$ cat config.mk
export PLATFORM = ihp-sg13g2
export DESIGN_NAME = puf_window_timer
export DESIGN_NICKNAME = d
export VERILOG_FILES = /design/src/rtl/puf_window_timer.sv
export SDC_FILE = /design/constraint.sdc
export NUM_CORES = 1
export LEC_CHECK = 0
export BUFFER_PORTS_ARGS = -buffer_cell sg13g2_buf_2
export CAP_MARGIN = 10
export CORE_MARGIN = 22
export CORE_UTILIZATION = 30
export CTS_CLUSTER_SIZE = 5
export DETAILED_ROUTE_END_ITERATION = 10
export PLACE_DENSITY = 0.47
export SLEW_MARGIN = 20
export SYNTH_ARGS = -nofsm -noshare
export SYNTH_HDL_FRONTEND = slang
export SYNTH_SLANG_ARGS = --single-unit
$ cat constraint.sdc
create_clock -name clk -period 1.6 [get_ports clk]
set_input_delay 0.32 -clock clk [delete_from_list [all_inputs] [get_ports clk]]
set_output_delay 0.32 -clock clk [all_outputs]
set_load 0.05 [all_outputs]
$ cat src/rtl/puf_window_timer.sv
// Measurement-window timer for ring-oscillator PUF counters: drives the CE gating
// (ce_req / time_stop) for exactly window_len cycles, then freezes until clear.
module puf_window_timer #(
    parameter int CNT_WIDTH = 32
) (
    input  logic                 clk,
    input  logic                 rst_n,
    input  logic                 start,
    input  logic                 abort,
    input  logic                 clear,
    input  logic [CNT_WIDTH-1:0] window_len,
    output logic                 ce_req,
    output logic                 time_stop,
    output logic                 busy,
    output logic                 done,
    output logic [CNT_WIDTH-1:0] elapsed,
    output logic [1:0]           dbg_state
);

    // Level-only control: start is honoured in IDLE, clear in STOP, abort in RUN/STOP.
    // abort has priority over clear and over the RUN->STOP transition.
    typedef enum logic [1:0] {
        IDLE = 2'd0,
        RUN  = 2'd1,
        STOP = 2'd2
    } state_t;

    localparam logic [CNT_WIDTH-1:0] CNT_ONE = CNT_WIDTH'(1);

    state_t               state_q, state_d;
    logic [CNT_WIDTH-1:0] len_q, len_d;
    logic [CNT_WIDTH-1:0] elapsed_d;
    logic                 done_d;

    always_ff @(posedge clk or negedge rst_n) begin
        if (!rst_n) begin
            state_q   <= IDLE;
            len_q     <= '0;
            elapsed   <= '0;
            done      <= 1'b0;
            ce_req    <= 1'b0;
            time_stop <= 1'b0;
            busy      <= 1'b0;
        end else begin
            state_q   <= state_d;
            len_q     <= len_d;
            elapsed   <= elapsed_d;
            done      <= done_d;
            ce_req    <= (state_d != IDLE);
            time_stop <= (state_d == STOP);
            busy      <= (state_d != IDLE);
        end
    end

    always_comb begin
        state_d   = state_q;
        len_d     = len_q;
        elapsed_d = elapsed;
        done_d    = 1'b0;
        case (state_q)
            IDLE: begin
                if (start) begin
                    len_d     = window_len;
                    elapsed_d = '0;
                    if (window_len == '0) begin
                        state_d = STOP;
                        done_d  = 1'b1;
                    end else begin
                        state_d = RUN;
                    end
                end
            end
            RUN: begin
                // The abort edge still counts as a completed RUN cycle.
                elapsed_d = elapsed + CNT_ONE;
                if (abort) begin
                    state_d = IDLE;
                end else if (elapsed == len_q - CNT_ONE) begin
                    state_d = STOP;
                    done_d  = 1'b1;
                end
            end
            STOP: begin
                if (abort || clear) begin
                    state_d = IDLE;
                end
            end
            default: state_d = IDLE;
        endcase
    end

    assign dbg_state = state_q;

endmodule

=== Word level (Yosys, flattened, before mapping) ===
Index checks and enable logic that the tools add are counted.

* Register bits after elaboration: 69
* Latch bits: 0
* Bits in writable memories: 0
* ROM bits: 0
* Input port bits: 37
* Output and inout port bits: 38
* Logic and storage cells: 33
* Memories kept: 0

* Add/sub/neg operators: 2
* Multiply operators: 0
* Div/mod/pow operators: 0
* $lt $le $gt $ge: 0
* Eq/ne operators: 5
* Shift operators: 0
* Multiplexer cells: 13
* Bitwise operators: 0
* Reductions and logical operators: 7

{| class="wikitable"
|+ Operator list
! operator !! number
|-
| one-hot mux 32 bit (2 select lines) || 1
|-
| adder 32 x 1 -> 32 bit (second input constant) || 1
|-
| == test 32 bit || 1
|-
| zero test 32 bit || 1
|-
| two-way mux 32 bit || 1
|-
| subtractor 32 x 1 -> 32 bit (second input constant) || 1
|-
| two-way mux 2 bit || 5
|-
| one-hot mux 2 bit (3 select lines) || 1
|-
| == test 2 bit (second input constant) || 2
|-
| two-way mux 1 bit || 4
|-
| AND reduction 2 bit || 2
|-
| nonzero test 2 bit || 2
|-
| == test 2 x 1 -> 1 bit (second input constant) || 1
|-
| zero test 2 bit || 1
|-
| != test 2 bit (second input constant) || 1
|-
| one-hot mux 1 bit (2 select lines) || 1
|-
| logical OR 1 bit || 1
|}

=== Longest topological paths before layout ===
* Depth after elaboration: 6
* Mapped depth: 10
* Mapped depth without buffers: 7

=== Worst setup path after synthesis ===
Ideal clock, no wire load.

* Kind: register -> register
* Start: register elapsed[2]
* End: register elapsed[31]
* Library setup time: 0.121 ns
* Data arrival time: 1.692 ns
* Required time: 1.479 ns
* Slack: -0.213 ns
* Cell stages (with the launch flop): 11
* Path buffers: 3
* Clock period less this slack: 1.813 ns
* Cell sequence: dfrbpq_1 buf_4 and4_1 buf_2 and3_2 nand4_1 buf_2 nor4_2 and3_2 a21oi_1 nand2b_1

* Word-level cells in the longest chain between the ends: 2

{| class="wikitable"
|+ Ends and longest elaborated chain
! element !! RTL line !! text
|-
| start, declared || 16 || <nowiki>output logic [CNT_WIDTH-1:0] elapsed,</nowiki>
|-
| start signal, assigned || 47 || <nowiki>elapsed <= elapsed_d;</nowiki>
|-
| adder 32 x 1 -> 32 bit || 75 || <nowiki>elapsed_d = elapsed + CNT_ONE;</nowiki>
|-
| one-hot mux 32 bit (2 select lines) || 60 || <nowiki>case (state_q)</nowiki>
|}

Every way passes these cells.
A chain may end at the register's enable or synchronous reset.

=== Worst setup path after layout ===
* Start: register len_q[6]
* End: register state_q[1] (netlist: dbg_state[1])

* Word-level cells in the longest chain between the ends: 5

{| class="wikitable"
|+ Ends and longest elaborated chain
! element !! RTL line !! text
|-
| start, declared || 31 || <nowiki>logic [CNT_WIDTH-1:0] len_q, len_d;</nowiki>
|-
| start signal, assigned || 46 || <nowiki>len_q <= len_d;</nowiki>
|-
| subtractor 32 x 1 -> 32 bit || 78 || <nowiki>end else if (elapsed == len_q - CNT_ONE) begin</nowiki>
|-
| == test 32 bit || 78 ||
|-
| two-way mux 2 bit || 78 ||
|-
| two-way mux 2 bit || 76 || <nowiki>if (abort) begin</nowiki>
|-
| one-hot mux 2 bit (3 select lines) || 60 ||
|-
| via state_d[1] || 30 || <nowiki>state_t state_q, state_d;</nowiki>
|-
| end signal, assigned || 45 || <nowiki>state_q <= state_d;</nowiki>
|-
| end, declared || 30 ||
|}

The timed path passes the listed nets, and every way through them passes these cells.

==> key figures <==
Synth
  • Main combinational cell family by area after synthesis: simple AND/OR/NAND/NOR gates
  • Post-Syn Instances: 523
  • Synth warn: 1
  • Post-synth top cells: dfrbpq_1 (68), o21ai_1 (56), nand2_1 (41)
  • Synth top area cells: dfrbpq_1 (41%), mux2_1 (8.2%), o21ai_1 (6.2%)
  • Post-synthesis mux area share: 0.0845
  • Post-synthesis cell area: 8180 um^2
  • Register bit count reported by yosys: 68
  • Simple-gate area share of the yosys netlist: 0.271
  • Register area share after synthesis: 0.407
  • Yosys top cell by area: dfrbpq_1
  • Top_reg_cell synth: dfrbpq_1
  • XOR/XNOR Fraction of Synth Area: 0.0426
  • Compound-Gate Fraction of Synth Area: 0.115
  • Post-Syn Nets: 560
  • Share of the synthesized area in the top cell type: 0.407
  • Top-count cell post-synth: dfrbpq_1
  • Mapped Avg Cell Area: 15.6 um^2
  • Post-synth cell types: 35

Clocking
  • Worst-path clk slew: 0.03 ns
  • TritonCTS clock tree: built
  • Max Root-Sink Buffers: 2
  • CTS sink cnt: 68
  • H-tree lvl count: 4
  • CTS Hold Buffers Added: 0
  • Clk root buf: buf_8
  • Clock Latency Late Sink: 0.30 ns
  • Total CTS buffers: 17

Drt
  • DRT iter0 DRCs: 146
  • Metal3 wire length: 8720 um
  • DRC Markers: 0
  • Wire length per cell: 29.9 um
  • Vias/cell: 6.16
  • Wirelength, routed: 21200 um
  • WL Metal2: 11800 um
  • Metal4 Wirelength: 693 um
  • Pre-Repair DR Iteration Count: 4
  • Detailed-route via count: 4363
  • Post-DRT Antenna Nets: 0

Global route
  • Total track usage: 0.0650
  • Initial antenna violation count: 0
  • GRT overflow: 0
  • Global-route wire length before repair: 31800 um
  • Largest net degree at the start of global routing: 17
  • Vias in the first global route: 4349

STA
  • Max-fanout violation count: 1
  • Slew HR: 0.900
  • Worst slew pin tran: 0.252 ns
  • Minimum clock period: 1.59 ns
  • PnR worst setup slack: 0.00872 ns
  • Final setup violation count: 0
  • Min Hold Slack: 0.192 ns
  • Period utilization: 0.995
  • Clock skew: 0.00441 ns
  • Final Max Slew Viols: 0
  • Final Hold Fails: 0
  • RSZ-0062 raised after global routing: true
  • Max Fclk: 0.628 GHz

Status
  • Failing checks: max-fanout violations
  • Outcome: complete, but fails checks

Job
  • Max-Cap Viols: 0

Die
  • IO Pins: 75
  • Die X: 209 um
  • Initial Util: 0.306
  • Chip Height: 209 um
  • N_taps: 0
  • Die Area: 43700 um^2
  • # rows: 43
  • Core ar.: 26800 um^2

Placement
  • GPL Wtd Cong: 0.497
  • Final HPWL DP: 17400 um
  • Port Buffers: 74
  • Setup WS pre-CTS: -0.0278 ns

Layout
  • Final net count: 733
  • Filler cell count: 1746
  • Share of layout cells above drive strength 1: 0.199
  • Area Overhead vs Synth: 25.1%
  • Antenna cells: 0

Worst hold path
  • Worst Hold Class: in2reg

Setup path
  • Crit-path max FO: 4
  • Worst Setup End Kind: register
  • Crit Path Category: reg2reg
  • Crit start category: register
  • Critical Path AT: 1.75 ns
  • Critical path data required time: 1.76 ns

Power
  • Pwr/cell area: 586 nW/um^2
  • IR drop worst, VDD: 10.6 mV
  • LEAKAGE: 1080 nW
[placed cells by master, fill, tap and decap left out, types with 16 or more instances in the layout]
master | synthesis | routed
nand4_1 | 17 | 17
nor2_1 | 26 | 26
nor3_1 | 23 | 20
nand2_1 | 41 | 41
a21oi_1 | 25 | 24
mux2_1 | 37 | 37
dfrbpq_1 | 68 | 59
nand3_1 | 18 | 18
o21ai_1 | 56 | 56
buf_16 | 2 | 16
inv_1 | 21 | 33
nor4_1 | 22 | 21
buf_2 | 8 | 91
buf_1 | 32 | 109
[per-layer routing]
layer / vias to the layer above / share of wire / GRT usage
Metal3: 105 / 0.41 / 0.0971
Metal2: 1977 / 0.56 / 0.171
Metal5: - / 0 / 0
Metal4: 0 / 0.033 / 0.0000997
Metal1: 2281 / - / -
[power breakdown]
group / switching [W] / internal (W) / total (W)
Clock: 0.000664 / 0.00153 / 0.00220
Sequential: 0.000110 / 0.00258 / 0.00269
Combinational: 0.000630 / 0.000479 / 0.00111
[path summary, 6_finish.rpt]
check,startpoint,to,slack [ns],cells past startpoint
max in group asynchronous,rst_n,elapsed[5],0.87,3
setup / recovery,len_q[6],dbg_state[1],0.009,10
min in group asynchronous,rst_n,elapsed[25],0.28,1
hold reg to reg,len_q[31],len_q[31],0.33,1
setup reg to reg,len_q[6],dbg_state[1],0.009,10
hold / removal,window_len[4],len_q[4],0.19,3
[cell type report]
cell class                      instances  area [um^2]  area share
Multi-Input combinational cell        384         4240       0.415
Sequential cell                        68         3350       0.327
Timing Repair Buffer                  204         1700       0.166
Clock buffer                           19          764      0.0746
Inverter                               21          114      0.0112
Clock inverter                         12         65.3     0.00638
[flip-flops by register name (all words and copies together) (netlist names)]
signal	cells
len_q	32
busy	1
done	1
dbg_state	2
elapsed	32
[cell families after synthesis]
family	count (synthesis)
DFF	68
xor gates and xnor gates	24
and+or+nand+nor	224
muxes	38
buffers and inverters	71
AOI/OAI and AO/OA	98
[what timing repair did]
item,4_1_cts,5_1_grt
pin swaps,3,21
cloned,0,0
setup endpoints to repair,3,14
setup buffers,4,13
endpoints found under the hold margin,0,0
gates resized for setup,1,17
[metrics by stage]
stage               instances   util  cell area (um^2)  total power, W  TNS, ns
floorplan                 523      -              8230         0.00351  -0.0590
global placement          660  0.343              9190         0.00380        0
detailed placement        660  0.343              9190         0.00381  -0.0692
CTS                       695  0.376             10100         0.00604        0
global route              708  0.382             10200         0.00625   -0.234
finish                    708  0.382             10200         0.00600        0
[worst max-delay path, cell delays in order (launching register included)]
cell and delay [ns]:
dfrbpq_2 0.19, nor4_2 0.13, buf_2 0.13, buf_8 0.08
and4_2 0.18, nand4_1 0.16, buf_1 0.13, nor3_2 0.08
nor2b_2 0.05, or4_1 0.23, o21ai_1 0.09
(Power assumes the default switching activity.)
